The PDK used here is IHP SG13G2 with a modified .lib file: the timing, capacitance and power values were changed, while the .lef, .gds and wire RC files are unchanged. All results below are for the modified .lib, and differ from what the original PDK gives.

==> config.mk <==
export PLATFORM = ihp-sg13g2
export DESIGN_NAME = mvu_pe_popcnt_acc
export DESIGN_NICKNAME = d
export VERILOG_FILES = /design/src/rtl/mvu_pe_popcnt_acc.sv
export SDC_FILE = /design/constraint.sdc
export NUM_CORES = 1
export LEC_CHECK = 0
export BUFFER_PORTS_ARGS = -buffer_cell sg13g2_buf_2
export CAP_MARGIN = 10
export CELL_PAD_IN_SITES_DETAIL_PLACEMENT = 2
export CELL_PAD_IN_SITES_GLOBAL_PLACEMENT = 2
export CORE_MARGIN = 20
export CORE_UTILIZATION = 41
export DETAILED_ROUTE_END_ITERATION = 10
export LIB_FILES = /design/modified/sg13g2_stdcell_typ_1p20V_25C.lib
export PLACE_DENSITY = 0.94
export SLEW_MARGIN = 10
export SYNTH_ARGS = -nofsm -noshare
export SYNTH_HDL_FRONTEND = slang
export SYNTH_SLANG_ARGS = --single-unit
==> constraint.sdc <==
create_clock -name clk -period 2.8 [get_ports clk]
set_input_delay 0.56 -clock clk [delete_from_list [all_inputs] [get_ports clk]]
set_output_delay 0.56 -clock clk [all_outputs]
set_load 0.01 [all_outputs]
==> src/rtl/mvu_pe_popcnt_acc.sv <==
// Popcount-accumulate stage of a binarised MVU PE: counts XNOR ones per beat, sums SF beats per word.
// Define MVU_POPCNT_BIPOLAR_EN to emit the signed +/-1 dot product (2*sum - SIMD*SF) instead.
module mvu_pe_popcnt_acc #(
  parameter int unsigned SIMD  = 8,
  parameter int unsigned SF    = 4,
  parameter int unsigned TDstI = 16
) (
  input  logic             clk,
  input  logic             rst_n,
  input  logic             in_v,
  output logic             in_rdy,
  input  logic [SIMD-1:0]  in_xnor,
  output logic             out_v,
  input  logic             out_rdy,
  output logic [TDstI-1:0] out
);

  localparam int unsigned CW = $clog2(SIMD + 1);
  localparam int unsigned FW = (SF > 1) ? $clog2(SF) : 1;

  logic              adv;
  logic [CW-1:0]     cnt;
  logic [FW-1:0]     fold_cnt;
  logic              fold_last;
  logic              p1_v;
  logic [CW-1:0]     p1_cnt;
  logic              p1_last;
  logic [TDstI-1:0]  acc;
  logic              acc_empty;
  logic [TDstI-1:0]  sum;
  logic [TDstI-1:0]  res;

  assign adv       = !out_v || out_rdy;
  assign in_rdy    = adv;
  assign fold_last = (fold_cnt == FW'(SF - 1));

  always_comb begin
    cnt = '0;
    for (int i = 0; i < int'(SIMD); i++) begin
      cnt = cnt + CW'(in_xnor[i]);
    end
  end

  // First beat of a fold starts from zero, so acc needs no explicit clear.
  assign sum = (acc_empty ? '0 : acc) + TDstI'(p1_cnt);

`ifdef MVU_POPCNT_BIPOLAR_EN
  assign res = (sum << 1) - TDstI'(SIMD * SF);
`else
  assign res = sum;
`endif

  always_ff @(posedge clk) begin
    if (!rst_n) begin
      fold_cnt  <= '0;
      p1_v      <= 1'b0;
      p1_cnt    <= '0;
      p1_last   <= 1'b0;
      acc       <= '0;
      acc_empty <= 1'b1;
      out_v     <= 1'b0;
      out       <= '0;
    end else if (adv) begin
      p1_v    <= in_v;
      p1_cnt  <= cnt;
      p1_last <= fold_last;
      if (in_v) begin
        fold_cnt <= fold_last ? '0 : fold_cnt + FW'(1);
      end
      if (p1_v && p1_last) begin
        out       <= res;
        out_v     <= 1'b1;
        acc_empty <= 1'b1;
      end else begin
        if (p1_v) begin
          acc       <= sum;
          acc_empty <= 1'b0;
        end
        if (out_rdy) begin
          out_v <= 1'b0;
        end
      end
    end
  end

endmodule
==> ihp-sg13g2_excerpts/config.mk <==
# Excerpt of ihp-sg13g2/config.mk
# The design's config.mk overrides what is set with ?=.
export DONT_USE_CELLS += \
sg13g2_lgcp_1 \
sg13g2_sighold \
sg13g2_slgcp_1 \
sg13g2_dfrbp_2
export IO_PLACER_V ?= Metal2
export IO_PLACER_H ?= Metal3
export CORE_MARGIN ?= 17.5
export PLACE_DENSITY ?= 0.65
export MIN_ROUTING_LAYER    ?= Metal2
export MAX_ROUTING_LAYER    ?= Metal5
==> ihp-sg13g2_excerpts/tech.lef <==
# Excerpt of ihp-sg13g2/lef/sg13g2_tech.lef
LAYER Metal2
  TYPE ROUTING ;
  DIRECTION VERTICAL ;
  PITCH 0.48 ;
  WIDTH 0.20 ;
END Metal2
LAYER Metal3
  TYPE ROUTING ;
  DIRECTION HORIZONTAL ;
  PITCH 0.42 ;
  WIDTH 0.20 ;
END Metal3
LAYER Metal4
  TYPE ROUTING ;
  DIRECTION VERTICAL ;
  PITCH 0.48 ;
  WIDTH 0.20 ;
END Metal4
LAYER Metal5
  TYPE ROUTING ;
  DIRECTION HORIZONTAL ;
  PITCH 0.42 ;
  WIDTH 0.20 ;
END Metal5
# Excerpt of ihp-sg13g2/lef/sg13g2_stdcell.lef
SITE CoreSite
  CLASS CORE ;
  SIZE 0.48 BY 3.78 ;
END CoreSite
==> ihp-sg13g2_excerpts/setRC.tcl <==
# Excerpt of ihp-sg13g2/setRC.tcl
# kohm/um and pF/um, for estimates until the routed wires are extracted.
set_layer_rc -layer Metal2 -resistance 2.53519E-03 -capacitance 1.69121E-04
set_layer_rc -layer Metal3 -resistance 1.54329E-03 -capacitance 1.82832E-04
set_layer_rc -layer Metal4 -resistance 6.31424E-04 -capacitance 1.66454E-04
set_layer_rc -layer Metal5 -resistance 6.84051E-04 -capacitance 8.57431E-05
set_wire_rc -signal -resistance 2.07259E-03 -capacitance 1.73072E-04
set_wire_rc -clock -resistance 2.48603E-03 -capacitance 1.44812E-04
==> ihp-sg13g2_excerpts/modified/cells.lib <==
/* Modified .lib (not the original IHP SG13G2 values) */
/* An excerpt, not the whole library; the values are the modified ones that the flow read. It holds,
   for a selection of cell families, the type with the most total area after synthesis of run 1.
   Some cells of the worst setup path after synthesis of run 1 are included. Some of that path's
   arcs have their delay table, with only the index points near the path's slews and loads. Further
   tables are examples, with their first few index points only. Everything else is left out. */
/* /design/modified/sg13g2_stdcell_typ_1p20V_25C.lib (modified) */
library (sg13g2_stdcell_typ_1p20V_25C) {
  delay_model : table_lookup;
  capacitive_load_unit (1,pf);
  leakage_power_unit : "1pW";
  time_unit : "1ns";
  voltage_unit : "1V";
  nom_voltage : 1.2;
  power_lut_template (POWER_7x7ds1) {
    variable_1 : input_transition_time;
    variable_2 : total_output_net_capacitance;
  }
  lu_table_template (TIMING_DELAY_7x7ds1) {
    variable_1 : input_net_transition;
    variable_2 : total_output_net_capacitance;
  }
  power_lut_template (passive_POWER_7x1ds1) {
    variable_1 : input_transition_time;
  }
  cell (sg13g2_a21oi_1) {
    area : 9.072;
    cell_leakage_power : 186.598;
    pin (Y) {
      direction : "output";
      function : "!((A1*A2)+B1)";
      timing () {
        related_pin : "A1";
        timing_sense : negative_unate;
        timing_type : combinational;
        cell_rise (TIMING_DELAY_7x7ds1) {
          index_1 ("0.0186, 0.0966");
          index_2 ("0.001, 0.0234, 0.039");
          values ( \
            "0.0243933, 0.0929256, 0.139743", \
            "0.0377769, 0.109804, 0.156842" \
          );
        }
      }
    }
    pin (A1) {
      direction : "input";
      capacitance : 0.00229058;
    }
    pin (A2) {
      direction : "input";
      capacitance : 0.00231761;
    }
    pin (B1) {
      direction : "input";
      capacitance : 0.0021875;
    }
  }
  cell (sg13g2_and2_1) {
    area : 9.072;
    cell_leakage_power : 363.29;
    pin (X) {
      direction : "output";
      function : "(A*B)";
      timing () {
        related_pin : "A";
        timing_sense : positive_unate;
        timing_type : combinational;
        cell_rise (TIMING_DELAY_7x7ds1) {
          index_1 ("0.0186, 0.0966");
          index_2 ("0.001, 0.0234, 0.039");
          values ( \
            "0.0430934, 0.0878033, 0.11621", \
            "0.0640167, 0.109359, 0.137717" \
          );
        }
      }
    }
    pin (A) {
      direction : "input";
      capacitance : 0.00170352;
    }
    pin (B) {
      direction : "input";
      capacitance : 0.0016992;
    }
  }
  cell (sg13g2_buf_1) {
    area : 7.2576;
    cell_leakage_power : 263.658;
    pin (X) {
      direction : "output";
      function : "A";
      timing () {
        related_pin : "A";
        timing_sense : positive_unate;
        timing_type : combinational;
        cell_rise (TIMING_DELAY_7x7ds1) {
          index_1 ("0.0186, 0.0966");
          index_2 ("0.001, 0.0234");
          values ( \
            "0.0248504, 0.0576575", \
            "0.0414872, 0.074614" \
          );
        }
      }
    }
    pin (A) {
      direction : "input";
      capacitance : 0.00208232;
    }
  }
  cell (sg13g2_dfrbpq_1) {
    area : 48.9888;
    cell_leakage_power : 1128.24;
    pin (Q) {
      direction : "output";
      function : "IQ";
      timing () {
        related_pin : "CLK";
        timing_sense : non_unate;
        timing_type : rising_edge;
        cell_rise (TIMING_DELAY_7x7ds1) {
          index_1 ("0.0186, 0.0966");
          index_2 ("0.001, 0.0234");
          values ( \
            "0.139118, 0.197185", \
            "0.172556, 0.231135" \
          );
        }
      }
    }
    pin (CLK) {
      direction : "input";
      capacitance : 0.00216035;
      internal_power () {
        rise_power (passive_POWER_7x1ds1) {
          index_1 ("0.0186, 0.0966, 0.174");
          values ( \
            "0.00740136, 0.00714254, 0.00716022" \
          );
        }
      }
    }
    pin (D) {
      direction : "input";
      capacitance : 0.0011073;
    }
    pin (RESET_B) {
      direction : "input";
      capacitance : 0.00396759;
    }
    ff (IQ,IQN) {
      clear : "RESET_B'";
      clocked_on : "CLK";
      next_state : "D";
    }
  }
  cell (sg13g2_inv_1) {
    area : 5.4432;
    cell_leakage_power : 115.296;
    pin (Y) {
      direction : "output";
      function : "!(A)";
      timing () {
        related_pin : "A";
        timing_sense : negative_unate;
        timing_type : combinational;
        cell_fall (TIMING_DELAY_7x7ds1) {
          index_1 ("0.0186, 0.0966");
          index_2 ("0.0234, 0.039, 0.0648");
          values ( \
            "0.0620475, 0.0916829, 0.140632", \
            "0.101351, 0.133715, 0.183748" \
          );
        }
      }
    }
    pin (A) {
      direction : "input";
      capacitance : 0.00237998;
    }
  }
  cell (sg13g2_mux2_1) {
    area : 18.144;
    cell_leakage_power : 315.314;
    pin (X) {
      direction : "output";
      function : "(!S*A0)+(S*A1)";
      timing () {
        related_pin : "A0";
        timing_sense : positive_unate;
        timing_type : combinational;
        cell_rise (TIMING_DELAY_7x7ds1) {
          index_1 ("0.0186, 0.0966, 0.174");
          index_2 ("0.001, 0.0234");
          values ( \
            "0.0489904, 0.092782", \
            "0.0710123, 0.11501", \
            "0.0859981, 0.13055" \
          );
        }
      }
    }
    pin (A0) {
      direction : "input";
      capacitance : 0.00247469;
    }
    pin (A1) {
      direction : "input";
      capacitance : 0.0025673;
    }
    pin (S) {
      direction : "input";
      capacitance : 0.00449478;
    }
  }
  cell (sg13g2_nand2_1) {
    area : 7.2576;
    cell_leakage_power : 147.867;
    pin (Y) {
      direction : "output";
      function : "!(A*B)";
      timing () {
        related_pin : "A";
        timing_sense : negative_unate;
        timing_type : combinational;
        cell_rise (TIMING_DELAY_7x7ds1) {
          index_1 ("0.0186, 0.0966, 0.174");
          index_2 ("0.001, 0.0234, 0.039");
          values ( \
            "0.0188559, 0.072094, 0.10798", \
            "0.0362756, 0.107496, 0.144662", \
            "0.0449688, 0.135546, 0.17715" \
          );
        }
      }
      internal_power () {
        related_pin : "B";
        rise_power (POWER_7x7ds1) {
          index_1 ("0.0186, 0.0966");
          index_2 ("0.001, 0.0234, 0.039");
          values ( \
            "0.00115089, 0.00123794, 0.00122338", \
            "0.00106088, 0.00115762, 0.00116069" \
          );
        }
      }
    }
    pin (A) {
      direction : "input";
      capacitance : 0.00253962;
    }
    pin (B) {
      direction : "input";
      capacitance : 0.00262075;
    }
  }
  cell (sg13g2_nor2_1) {
    area : 7.2576;
    cell_leakage_power : 150.092;
    pin (Y) {
      direction : "output";
      function : "!(A+B)";
    }
    pin (A) {
      direction : "input";
      capacitance : 0.00200685;
    }
    pin (B) {
      direction : "input";
      capacitance : 0.00192658;
    }
  }
  cell (sg13g2_nor2b_1) {
    area : 9.072;
    pin (Y) {
      direction : "output";
      function : "!(A+!B_N)";
      timing () {
        related_pin : "A";
        timing_sense : negative_unate;
        timing_type : combinational;
        cell_rise (TIMING_DELAY_7x7ds1) {
          index_1 ("0.0186, 0.0966");
          index_2 ("0.001, 0.0234, 0.039");
          values ( \
            "0.0310834, 0.147917, 0.227265", \
            "0.0512636, 0.178957, 0.258406" \
          );
        }
      }
    }
    pin (A) {
      direction : "input";
      capacitance : 0.0019295;
    }
    pin (B_N) {
      direction : "input";
      capacitance : 0.00149551;
    }
  }
  cell (sg13g2_o21ai_1) {
    area : 9.072;
    cell_leakage_power : 255.813;
    pin (Y) {
      direction : "output";
      function : "!((A1+A2)*B1)";
      timing () {
        related_pin : "A1";
        timing_sense : negative_unate;
        timing_type : combinational;
        cell_rise (TIMING_DELAY_7x7ds1) {
          index_1 ("0.0186, 0.0966");
          index_2 ("0.001, 0.0234, 0.039");
          values ( \
            "0.0588205, 0.196792, 0.291266", \
            "0.0839065, 0.225308, 0.320031" \
          );
        }
      }
      internal_power () {
        related_pin : "B1";
        rise_power (POWER_7x7ds1) {
          index_1 ("0.0186, 0.0966");
          index_2 ("0.001, 0.0234");
          values ( \
            "0.0012083, 0.00157471", \
            "0.00109887, 0.00140631" \
          );
        }
      }
    }
    pin (A1) {
      direction : "input";
      capacitance : 0.00249495;
    }
    pin (A2) {
      direction : "input";
      capacitance : 0.00247204;
    }
    pin (B1) {
      direction : "input";
      capacitance : 0.00237513;
    }
  }
  cell (sg13g2_or2_1) {
    area : 9.072;
    cell_leakage_power : 153.959;
    pin (X) {
      direction : "output";
      function : "(A+B)";
      timing () {
        related_pin : "A";
        timing_sense : positive_unate;
        timing_type : combinational;
        cell_rise (TIMING_DELAY_7x7ds1) {
          index_1 ("0.0186, 0.0966, 0.174");
          index_2 ("0.001, 0.0234");
          values ( \
            "0.0445297, 0.0966494", \
            "0.073889, 0.126422", \
            "0.0928226, 0.146043" \
          );
        }
      }
    }
    pin (A) {
      direction : "input";
      capacitance : 0.00229594;
    }
    pin (B) {
      direction : "input";
      capacitance : 0.00213632;
    }
  }
  cell (sg13g2_tiehi) {
    area : 7.2576;
    cell_leakage_power : 101.616;
    pin (L_HI) {
      direction : "output";
      function : "1";
    }
  }
  cell (sg13g2_xnor2_1) {
    area : 14.5152;
    cell_leakage_power : 426.54;
    pin (Y) {
      direction : "output";
      function : "!(A^B)";
      timing () {
        related_pin : "A";
        timing_sense : non_unate;
        timing_type : combinational;
        cell_rise (TIMING_DELAY_7x7ds1) {
          index_1 ("0.0186, 0.0966, 0.174");
          index_2 ("0.001, 0.0234, 0.039");
          values ( \
            "0.0271981, 0.0932075, 0.138174", \
            "0.0409689, 0.109291, 0.15444", \
            "0.0495236, 0.123184, 0.168721" \
          );
        }
      }
    }
    pin (A) {
      direction : "input";
      capacitance : 0.00500339;
    }
    pin (B) {
      direction : "input";
      capacitance : 0.0045286;
    }
  }
}
(results with the modified .lib)
Word-level counts from Yosys, hierarchy flattened
Cells that the tools add are included.
- logic and storage cells: 35
- ROM bits: 0
- memories kept: 0
- bits in latches: 0
- bits in registers: 42
- RAM bits: 0
- bitwise operators: 1
- shift-type cells: 0
- divide/modulo/power cells: 0
- reduce and logical (&&, ||, !) cells: 10
- multipliers: 0
- equal/unequal tests: 1
- order comparisons: 0
- $add $sub $neg: 9
- multiplexer cells: 6
- operators with widths (cell ; count):
    adder 16 x 4 -> 16 bit ; 1
    adder 4 x 1 -> 4 bit ; 4
    two-way mux 16 bit ; 1
    AND reduction 2 bit ; 4
    adder 3 x 1 -> 4 bit ; 1
    two-way mux 1 bit ; 4
    nonzero test 2 bit ; 2
    adder 2 x 1 -> 3 bit ; 1
    AND reduction 3 bit ; 1
    adder 1 x 1 -> 2 bit ; 1
    adder 2 x 1 -> 2 bit, second input constant ; 1
    == test 2 bit, second input constant ; 1
    two-way mux 2 bit ; 1
    logical AND 1 bit ; 1
    zero test 1 bit ; 1
    logical OR 1 bit ; 1
    NOT 1 bit ; 1

Longest topological paths before layout
Gate-level depths: netlist of run 1.
- word-level depth: 7
- depth in mapped cells: 10
- depth with buffers taken out: 8

Worst setup path after synthesis of run 1
No wires, ideal clock.
- path type: input-to-output
- start point: in out_rdy
- end point: out in_rdy
- path buffers: 1
- slack: 1.506 ns
- arrival time: 0.734 ns
- stages: 3
- cell sequence: nor2b_1 -> buf_1 -> inv_1
- word-level cells in the longest chain between the ends: 1
- RTL lines (element ; RTL line ; source):
    from (decl) ; 14 ; input logic out_rdy,
    logical OR 1 bit ; 33 ; assign adv = !out_v || out_rdy;
    to (decl) ; 11 ; output logic in_rdy,
No other way between the ends.

Final worst setup path of run 1
Ends and elaborated chain as after synthesis.

Use of the excerpt's cells after synthesis of run 1
- instances and area (cell type ; count ; total area (sq um)):
    dfrbpq_1 ; 42 ; 2057.5
    nand2_1 ; 44 ; 319.3
    o21ai_1 ; 31 ; 281.2
    xnor2_1 ; 15 ; 217.7
    a21oi_1 ; 22 ; 199.6
    nor2_1 ; 21 ; 152.4
    mux2_1 ; 7 ; 127.0
    buf_1 ; 13 ; 94.3
    and2_1 ; 5 ; 45.4
    inv_1 ; 7 ; 38.1
    or2_1 ; 4 ; 36.3
    nor2b_1 ; 3 ; 27.2
    tiehi ; 1 ; 7.3
    types not in the excerpt (17) ; 82 ; 925.3
    all cells ; 297 ; 4528.7

Cell delays on the worst setup path before layout of run 1
No wires, ideal clock.
- path type: input-to-output
- input arrival: 0.5600 ns
- arcs (cell type ; pins ; edges ; input slew (ns) ; output load (pF) ; arc delay (ns) ; arrival at the output (ns)):
    nor2b_1 ; A->Y ; fall->rise ; 0.0000 ; 0.0021 ; 0.0319 ; 0.5919
    buf_1 ; A->X ; rise->rise ; 0.0327 ; 0.0216 ; 0.0581 ; 0.6500
    inv_1 ; A->Y ; rise->fall ; 0.0483 ; 0.0268 ; 0.0837 ; 0.7337
- arrival time: 0.7337 ns
- data required time: 2.2400 ns
- slack: 1.5063 ns

(results with the modified .lib)
==> run summary, run 1 <==
The flow ran to the end, and the final reports show no timing, DRC or antenna violations. The logs give 5560 um for the wire length the detailed router placed on Metal2 and 0 for the residual DRC count. The worst register-to-register path begins at acc_empty.

After global routing the overflow that remains totals 0. The setup violation total in the final timing report is 0. The most used flip-flop cell after synthesis is sg13g2_dfrbpq_1. Once detailed placement completed, the half-perimeter wirelength came to 7250 um.

STA puts the critical path data arrival time at 0.78 ns. The tools report the launching instance or port of the critical path as out_rdy. The per-instance average area after synthesis is 15.2 um2, and the wire length after detailed routing is 9470 um.

Worst-path cell with the longest stage delay: sg13g2_inv_1. For the Metal3 wirelength from detailed routing, the log shows 3650 um. The critical path goes through buf_2 -> nor2b_1 -> inv_1 -> buf_2. The H-tree was split into 3 levels.

The master cell of the clock root buffer is sg13g2_buf_4. Summing over every cut layer, the via total after detailed routing is 2218. The design draws 0.864 mW. The mean number of vias per cell is 5.75. Cell taking the most area after synthesis: sg13g2_dfrbpq_1. For the count of nets after finishing, the log shows 394.

The timing-limited maximum frequency is 744 MHz. Power spread over the standard cell area amounts to 164 nW/um2. The worst path in the final design needs a cycle of 1.34 ns, including I/O delays and setup. The worst setup path is launched from an input port. Setup repair after global routing left no endpoint under its margin. The clock drives 42 sinks.

OpenSTA, run right after detailed placement, puts the worst setup slack at 1.43 ns. Part of the Yosys area used for sequential elements: 0.454. The wire length of the first global-routing pass was 15300 um; the total routing resource utilization after global routing was 0.0634.

The port buffer count works out to 29. The startpoint identified for the worst hold timing path is out[15]. Number of post-CTS setup repair buffers: 0. The first routing iteration left 128 violations. The utilization after layout was 0.494; the count of different cell masters after synthesis was 30.

The number of rows in the core area was 27. The Metal4 layer wire length in the routed design was 254 um; the minimum setup slack in the final design was 1.46 ns. For the synthesized area, the log shows 4530 um2. After synthesis the netlist holds a flip-flop and latch count of 42.

Once the clock tree was built, the resizer swapped 0 gates to a different size. The portion of the clock cycle consumed by the worst path in the final layout is 0.480, and the tapcell count is 0. For the number of global-route vias before repair, the log shows 2382.

For hold timing, the worst endpoint is out[15]. The cell depth of the worst hold path works out to 2. The fraction of layout cells with a size suffix above 1 works out to 0.106.

Worst hold-check path type: reg2reg. The number of instances in the synthesized netlist was 297. After clock tree synthesis, the clock-pin slew on the worst setup and hold paths is 0.02 ns.

The top cell type's share of synthesized area was 0.454. The worst register-to-register path has a setup slack of 1.55 ns. The initial antenna violation count is 0. The worst setup path is of the in2out kind. The worst register-to-register path ends at acc[15].

TritonCTS built the clock tree. The die is 145 um tall. Measured along the x axis, the die boundary spans 145 um. In this run the count of I/O pins placed on the die edge is 30. In this run the deepest clock path goes through 2 buffers. IR analysis of the VDD net gives a maximum drop of 2.27 mV.

For the max-fanout violation count, the log shows 0. The number of max-cap violations is 0. The remaining number of nets flagged by the antenna check after routing is 0, and the number of pins exceeding their max-slew limit in the final report is 0.

The post-route clock skew is 0.00471 ns. Data on the critical path is required at its endpoint by 2.24 ns. Count of hold buffers inserted by post-cts repair: 0. The worst setup path is captured at a primary output. The depth of the most critical reg-to-reg path is 7.

On the worst path, the slowest cell contributes a delay of 0.09 ns. Counting the buffers created by CTS gives 9. Compared with the post-synthesis result, the final layout area differs by 16.6%. For the number of inserted diodes, the log shows 0. The Yosys warning count was 1.

For the final routed database, the setup TNS stands at 0 ns. The first-pass iteration count of the detailed router came out at 4. Worst relative slew slack: 0.907. In this run the worst path has a maximum fanout of 8.

Initial core utilization: 0.424. The die covers 21100 um2. The congestion estimate from routability-driven global placement came to 0.501. Entering global routing, the biggest net connects 9 pins. The number of fillers in the final layout was 737. The hold violation total from the final report is 0, and the clock latency reported for the late side of the worst-skew pair is 0.11 ns. Summed over all cells, the static leakage comes to 619 nW.

The area of the core came out at 10700 um2. The cell occurring most often along the worst timing path is sg13g2_buf_2. For the pin with the worst max-slew slack, the measured transition is 0.234 ns. By area the synthesized netlist is led by sg13g2_dfrbpq_1, sg13g2_nand2_1, sg13g2_o21ai_1. After detailed routing, the average wire length per cell comes to 24.5 um.
[report_power, final]
| group | internal [mW] | total, mW | switching [mW] |
|---|---|---|---|
| Sequential | 0.558 | 0.570 | 0.0122 |
| Clock | 0.0776 | 0.211 | 0.133 |
| Combinational | 0.0292 | 0.0825 | 0.0533 |
[how the worst max path moves through the flow]
stage / depth (start not counted) / slack [ns] / end
2_1_floorplan: 3 / 1.51 / in_rdy
3_3_place_gp: 4 / 1.46 / in_rdy
3_5_place_dp: 9 / 1.43 / acc[5]
4_1_cts: 4 / 1.45 / in_rdy
5_1_grt: 4 / 1.42 / in_rdy
6_report: 4 / 1.46 / in_rdy
[metrics by stage]
stage          hold slack [ns]  std cells  area [um2]
2_1_floorplan            0.215        338        4830
4_1_cts                  0.239        386        5280
3_3_place_gp             0.226        371        5120
3_5_place_dp             0.233        371        5120
5_1_grt                  0.246        386        5280
6_report                 0.235        386        5280
[layout make-up]
cell class                      count  area [um2]  share of cell area
Inverter                            7        38.1             0.00722
Timing Repair Buffer               47         394              0.0746
Multi-Input combinational cell    233        2320               0.440
Sequential cell                    42        2060               0.390
Tie cell                           42         305              0.0577
Clock buffer                        9         131              0.0247
Clock inverter                      6        32.7             0.00619
[flip-flops by register name (all words and copies together) (netlist names)]
| register | cells |
|---|---|
| fold_cnt | 2 |
| out_v | 1 |
| out | 16 |
| p1_cnt | 4 |
| p1_v | 1 |
| p1_last | 1 |
| acc_empty | 1 |
| acc | 16 |
[critical path: cells and delay by family]
family | cells | cell delay [ns]
buffers and inverters | 3 | 0.17
AND/OR/NAND/NOR | 1 | 0.05
[routing by layer]
metal | share of wire | vias to the layer above | global-route usage
Metal1 | - | 1193 | -
Metal2 | 0.59 | 988 | 0.181
Metal3 | 0.39 | 35 | 0.0849
Metal4 | 0.027 | 2 | 0
Metal5 | 0.00053 | - | 0
[synthesized netlist by cell type (all sizes together) (5+ instances only)]
cell / count
nand2: 44
dfrbpq: 42
o21ai: 31
a21oi: 22
nor2: 22
nand3: 16
xnor2: 15
buf: 14
nand2b: 13
xor2: 10
nand3b: 8
nand4: 8
inv: 7
mux2: 7
nor3: 7
a21o: 5
and2: 5
[cells by family (layout without fill, tap and decap cells)]
family                    after synthesis  in the layout  synth area share
xor gates and xnor gates               25             25            0.0801
DFF                                    42             42             0.454
and+or+nand+nor                       138            138             0.270
muxes                                   7              7            0.0280
AOI/OAI and AO/OA                      63             63             0.135
buffers and inverters                  21             69            0.0313
other                                   1             42           0.00160
[cell usage in the layout, fill, tap and decap left out, types with 4 or more instances in the layout]
master,count
sg13g2_nor3_1,6
sg13g2_dfrbpq_1,42
sg13g2_tiehi,42
sg13g2_nand3b_1,8
sg13g2_a21o_1,5
sg13g2_buf_4,9
sg13g2_nand3_1,16
sg13g2_a21oi_1,22
sg13g2_mux2_1,7
sg13g2_xor2_1,10
sg13g2_buf_1,18
sg13g2_xnor2_1,15
sg13g2_nand4_1,8
sg13g2_buf_2,29
sg13g2_nor2_1,21
sg13g2_inv_1,13
sg13g2_nand2b_1,13
sg13g2_o21ai_1,31
sg13g2_nand2_1,44
sg13g2_and2_1,5
sg13g2_or2_1,4
Note: power is estimated with default switching activity, not from simulation.
==> run 2, diff against run 1 <==
- CORE_UTILIZATION: 41 -> 38
- PLACE_DENSITY: 0.94 -> 0.88
- clock period: 2.8 -> 1.4 ns (I/O delays scaled with it)
(results with the modified .lib)
==> run 2 against run 1 <==
Sequential power up 100%. Global-route usage down 0.25 points. Clock power up 100%. Power up 100%. Wire length down 1.6%. Design area down 0.14%. Via count down 1.9%. Non-clock buffer count down 1. Critical endpoint is now acc[15]. Register-to-register slack worse by 1.3 ns.
==> run summary, run 2 (same netlist as run 1, synthesis figures left out) <==
The flow ran to the end, and the final reports show no timing, DRC or antenna violations. In this run the static leakage power is 711 nW. After detailed routing, the Metal3 layer carries 3700 um of wire. Worst-path cell with the longest stage delay: sg13g2_dfrbpq_1.

At the worst endpoint, the required time is 1.40 ns. Wire segments on Metal4 add up to 126 um in the final route. Depth of the most critical reg-to-reg path: 7. Among cell families on the critical path, the largest total delay comes from simple AND/OR/NAND/NOR gates. The number of pins exceeding their max-slew limit in the final report came out at 0. The utilization after layout is 0.457. The routed layout has 2176 vias.

Buffers inserted to repair hold after CTS numbered 0. The number of buffers and inverters on the critical path works out to 0. Setup violations remaining at the end of the flow were counted as 0. The H-tree generated during clock tree synthesis spans 3 levels. The worst reg2reg path startpoint is p1_cnt[0].

The synthesis-to-layout area growth is 16.4%, and the post-route clock skew is 0.00408 ns. The wire length of the first global-routing pass came out at 15100 um. The fraction of layout cells with a size suffix above 1 works out to 0.106. The critical path in this run is classified as reg2reg.

In the layout the commonest cells are sg13g2_nand2_1, sg13g2_dfrbpq_1, sg13g2_tiehi. The delay of the slowest cell on the worst path is 0.21 ns. The iteration-0 DRC count of the detailed router was 123. In this run the register-to-register setup slack is 0.30 ns. The worst endpoint data arrival time was 1.10 ns.

Adding up every negative setup slack in the final design gives 0 ns. Detailed placement finished with a half-perimeter wire length of 7260 um. The nature of the critical path startpoint is a flop. Across the run, the number of max-cap violations was 0. Tap insertion was completed with 0 tapcells. The number of fillers in the final layout came out at 804.

In the final layout, the registers with the most flip-flops are acc (16), out (16), p1_cnt (4). The tools report the master cell of the clock root buffer as sg13g2_buf_4. The tools report the worst setup path endpoint as acc[15]. The hold violation total from the final report came out at 0.

The number of CTS-inserted buffers is 9, and the worst relative slew slack is 0.897. 30 I/O pins were placed. Buffer levels on the longest clock path: 2.

The die is 149 um tall. The design draws 1.73 mW. Counting every sink on the clock net gives 42. Setup repair after global routing left no endpoint under its margin.

Buffers added to address setup during post-CTS repair amount to 0. TritonCTS built the clock tree. The worst register-to-register path ends at acc[15]. In this run the power density over the cells is 328 nW/um2. The run gives 0.393 as the initial core utilization.

The worst hold path belongs to the class reg2reg. The run gives 0.0609 as the total routing resource utilization after global routing. The repair_antennas step left the layout with diodes totalling 0.

The floorplan has 28 rows. For the finished layout, the period the worst path requires is 1.10 ns. After detailed routing, the total wire length is 9310 um. The number of global-route vias before repair was 2372; the wire length the detailed router placed on Metal2 was 5480 um. The transition time at the pin with the least slew margin works out to 0.258 ns.

The max-fanout violation count is 0, and the portion of the clock cycle consumed by the worst path in the final layout is 0.788. The library cell used most frequently in the layout, excluding fill and tap cells, is sg13g2_nand2_1. For the initial antenna violation count, the log shows 0. The die covers 22300 um2.

The area of the core was 11500 um2. IR analysis of the VDD net gives a maximum drop of 3.72 mV. Clock-pin slew was measured on the worst setup and hold paths at 0.02 ns.

The residual DRC count came out at 0. Dividing the detail-routed wire length by the instance count gives 24.2 um. The final layout contains 393 nets.

Number of non-filler instances in the completed layout: 385. The tools report the first-pass iteration count of the detailed router as 4. Walking the worst path, the cells encountered are nand3_1 -> a221oi_1 -> nor4_2 -> nor3_2 -> nand4_1 -> nand4_1 -> nand3_1. The worst setup path is captured at a flop. Counting tap cells, the placed design contains a total of 370 instances. Post-CTS repair changed the size of 0 cells. After global routing the overflow that remains totals 0.

The run gives 0.11 ns as the clock latency reported for the late side of the worst-skew pair. Of all nets on the critical path, the largest fanout is 7. The congestion estimate from routability-driven global placement came to 0.513. The mean number of vias per cell was 5.65. The number of logic stages on the critical path including buffering was 7; the timing-limited maximum frequency was 906 MHz. The launching instance or port of the critical path is p1_cnt[0]. In this run the tool buffered the top-level ports with 29 buffer cells.

The die is 149 um wide. Entering global routing, the biggest net connects 9 pins. The detail route stage leaves a number of antenna-violating nets equal to 0.
==> run 2: worst min-delay path by stage <==
stage | cells after the start | slack [ns] | endpoint | startpoint
2_1_floorplan | 2 | 0.21 | acc[1] | acc[1]
3_3_place_gp | 2 | 0.23 | out[0] | out[0]
3_5_place_dp | 2 | 0.23 | acc[1] | acc[1]
4_1_cts | 2 | 0.23 | acc[1] | acc[1]
5_1_grt | 2 | 0.24 | acc[1] | acc[1]
6_report | 2 | 0.23 | acc[1] | acc[1]
==> run 2: cell type report <==
cell class / instances / area (um2) / share of cell area
multi-input combinational: 233 / 2320 / 0.440
sequential: 42 / 2060 / 0.390
timing repair buffer: 46 / 386 / 0.0733
tie: 42 / 305 / 0.0578
clock buffer: 9 / 131 / 0.0248
inverter: 7 / 38.1 / 0.00723
clock inverter: 6 / 32.7 / 0.00619
==> run 2: power by group <==
part           switching (mW)  internal, mW
Clock                   0.268         0.155
Combinational           0.106        0.0581
Sequential             0.0243          1.12
Total                   0.398          1.33
==> run 2: worst min-delay path, delay by kind of cell, from the launching register on <==
kind / cells / cell delay [ns]
flip-flops: 1 / 0.15
AO/OA/AOI/OAI: 1 / 0.03
AND/OR/NAND/NOR: 1 / 0.02
==> run 2: per-layer routing <==
metal,part of all wire,GRT usage
Metal5,0,0
Metal2,0.59,0.169
Metal4,0.014,0
Metal3,0.40,0.0849
==> run 2: through the flow <==
stage / worst slack (ns) / cell area [um2] / hold slack (ns)
finish: 0.296 / 5270 / 0.232
global route: 0.179 / 5270 / 0.242
CTS: 0.303 / 5270 / 0.235
detailed placement: 0.306 / 5110 / 0.229
global placement: 0.354 / 5110 / 0.229
floorplan: 0.443 / 4830 / 0.215
==> run 3, diff against run 2 <==
- CORE_UTILIZATION: 38 -> 35
- PLACE_DENSITY: 0.88 -> 0.86
- clock period: 1.4 -> 0.91 ns (I/O delays scaled with it)
(results with the modified .lib)
==> run 3 against run 2 <==
The flow now finishes with violations (negative setup slack). Clock power up 51%. Sequential power grew 54%. Fmax rose by 15%. Clock skew rose by 0.0016 ns. Setup slack worse by 0.35 ns. Die area increased by 6.2%. Clock-buffer cell count stayed put. Hold slack got worse by 0.029 ns. Wire length is 16% higher. Critical path type unchanged. Critical path depth grew 4. Sequential cell count is the same.
==> run summary, run 3 (same netlist as run 1, synthesis figures left out) <==
The setup violation total in the final timing report was 6. Setup repair after global routing could not meet its margin everywhere. The logs give 2 for the buffer levels on the longest clock path and 10800 um for the wire length after detailed routing. The number of cells on the worst reg-to-reg path is 11. The worst relative slew slack is 0.932, and the total number of vias is 2437.

For this design the top-level I/O count stands at 30. The worst endpoint data arrival time was 0.95 ns; the data required time at the worst endpoint was 0.90 ns. The run gives 2574 as the number of global-route vias before repair. Timing would allow up to 1040 MHz. After clock tree synthesis, the clock-pin slew on the worst setup and hold paths is 0.02 ns.

Wire segments on Metal3 add up to 4090 um in the final route. After detailed routing, the wire length on Metal2 is 6370 um. The hold violation total from the final report was 0; the Metal4 layer wire length in the routed design was 252 um. For the final database, setup skew stands at 0.00569 ns. The tool flagged a number of max-cap violations equal to 0. The die outline width is 154 um, and the total number of clock tree sinks is 42.

The final critical delay including setup and external delays was 0.959 ns. The initial antenna violation count is 0. The die boundary height came out at 154 um. The endpoint kind of the worst setup timing path is a flop. The number of pins exceeding their max-slew limit in the final report is 0. By instance count, the cell type seen most on the critical path is sg13g2_nand3_1.

Minimum setup slack in the final design: -0.0491 ns. The fraction of layout cells with a size suffix above 1 is 0.166. Worst hold-check path type: in2reg. 0 antenna diodes ended up in the layout.

Delay of the slowest cell on the worst path: 0.17 ns. The tools report the initial core utilization as 0.365. The count of cells in the finished layout, fillers not included, comes to 429. The number of placed instances, taps included, is 398.

Post-detailed-placement half-perimeter wirelength: 7960 um. The logs give 0.502 for the weighted congestion reported at the end of routability-driven placement and 0.0616 for the total routing resource utilization after global routing. For the worst-skew pair, the clock arrives at the later sink with an insertion delay of 0.11 ns. The tree is rooted in a sg13g2_buf_4. Power spread over the standard cell area amounts to 475 nW/um2.

The pre-antenna-repair detailed-routing pass consisted of 4 iterations. The transition time at the pin with the least slew margin was 0.172 ns. The detailed router finished its first iteration with 100 violations. The first global-routing pass estimated 16600 um of wire.

The total overflow left after global routing is 0. Portion of the clock cycle consumed by the worst path in the final layout: 1.05. The analysis attributes to cell leakage a power of 773 nW. The area of the core was 12400 um2; the count of H-tree levels built during CTS was 3. The signal on the critical path passes through nand3_1 -> buf_2 -> a221oi_1 -> nor4_2 -> nor3_2 -> buf_1 -> nand3_1 -> buf_2 -> buf_1 -> nand4_1 -> nand3_1. Entering global routing, the biggest net connects 9 pins.

The critical path in this run is classified as reg2reg. Counting buffers and inverters, the worst setup path is 11 cells deep. The run finished, with violations left. Nature of the critical path startpoint: a flop. The worst setup slack before clock tree synthesis is -0.0251 ns. In the final layout, the registers with the most flip-flops are acc (16), out (16), p1_cnt (4). The critical path contains buffers and inverters numbering 4 combined. TritonCTS built the clock tree. The floorplan has 29 rows. The synthesis-to-layout area growth was 25.6%. The library cell used most frequently in the layout, excluding fill and tap cells, is sg13g2_buf_1. After detailed routing, the average wire length per cell comes to 25.1 um. Cell depth of the worst hold path: 3.

The uppermost layer routed is Metal5. The worst-path cell with the longest stage delay is sg13g2_dfrbpq_2. The count of nets after finishing was 437; the overall power after layout was 2.70 mW. Using the TritonRoute via totals, the vias-per-cell ratio works out to 5.68. The port buffer count is 29. The checks that failed: negative setup slack.

The maximum fanout along the worst path was 4. In the layout the commonest cells are sg13g2_buf_1, sg13g2_tiehi, sg13g2_nand2_1. Cell class contributing the biggest share of worst-path delay: simple AND/OR/NAND/NOR gates. The die covers 23600 um2. For this floorplan the total number of well-tap instances is 0. Once detail routing completed, the nets flagged for antenna violations numbered 0. The residual DRC count was 0; the number of CTS-inserted buffers was 9. The run gives 0 as the max-fanout violation count. The peak ir drop on the vdd network is 5.77 mV.
[run 3: cell count changes in the layout (fill, tap and decap cells not counted), moves of 3 or more]
| cell | before | now |
|---|---|---|
| sg13g2_buf_1 | 17 | 52 |
| sg13g2_buf_2 | 29 | 37 |
| sg13g2_dfrbpq_1 | 42 | 35 |
| sg13g2_dfrbpq_2 | 0 | 7 |
| sg13g2_a21oi_1 | 22 | 18 |
| sg13g2_a21oi_2 | 0 | 4 |
| sg13g2_nand2_1 | 44 | 40 |
| sg13g2_nand2_2 | 0 | 4 |
| sg13g2_nor2_1 | 21 | 18 |
| sg13g2_nor2_2 | 1 | 4 |
[run 3: what timing repair did]
item                       CTS  global route
setup buffers                7            11
setup endpoints to repair    9            22
resized for setup           10            16
pin swaps                    9            19
hold buffers                 0             0
[run 3: cell type report]
type	count	area, um2
Clock buffer	9	131
Clock inverter	6	32.7
Fill cell	863	6730
Inverter	7	38.1
Multi-Input combinational cell	233	2390
Sequential cell	42	2070
Tie cell	42	305
Timing Repair Buffer	90	728
[run 3: final timing paths]
check / start / to / slack [ns]
worst max-delay path: acc[0] / acc[14] / -0.05
worst min register to register: out[8] / out[8] / 0.24
worst min-delay path: in_v / p1_v / 0.20
worst max register to register: acc[0] / acc[14] / -0.05
[run 3: tightest hold or removal path: cells and delay by family]
family | cells | cell delay (ns)
and+or+nand+nor | 1 | 0.04
AOI/OAI and AO/OA | 1 | 0.03
buffers and inverters | 1 | 0.03
[run 3: power breakdown]
group | total [mW] | switching, mW | internal (mW)
clock network | 0.641 | 0.402 | 0.239
registers | 1.75 | 0.0242 | 1.72
logic | 0.315 | 0.210 | 0.105
total | 2.70 | 0.636 | 2.07
[run 3: per-layer routing]
metal,up-vias,GRT usage
Metal5,-,0
Metal4,8,0.000581
Metal3,47,0.0861
Metal2,1108,0.170
Metal1,1274,-
[run 3: metrics by stage]
stage                     area, um2  hold WS, ns  utilization  setup TNS (ns)
after floorplan                4830        0.215            -               0
after global placement         5320        0.224        0.428               0
after detailed placement       5320        0.236        0.428         -0.0899
after CTS                      5550        0.193        0.447               0
after global routing           5690        0.193        0.458           -1.08
final                          5690        0.202        0.458          -0.231
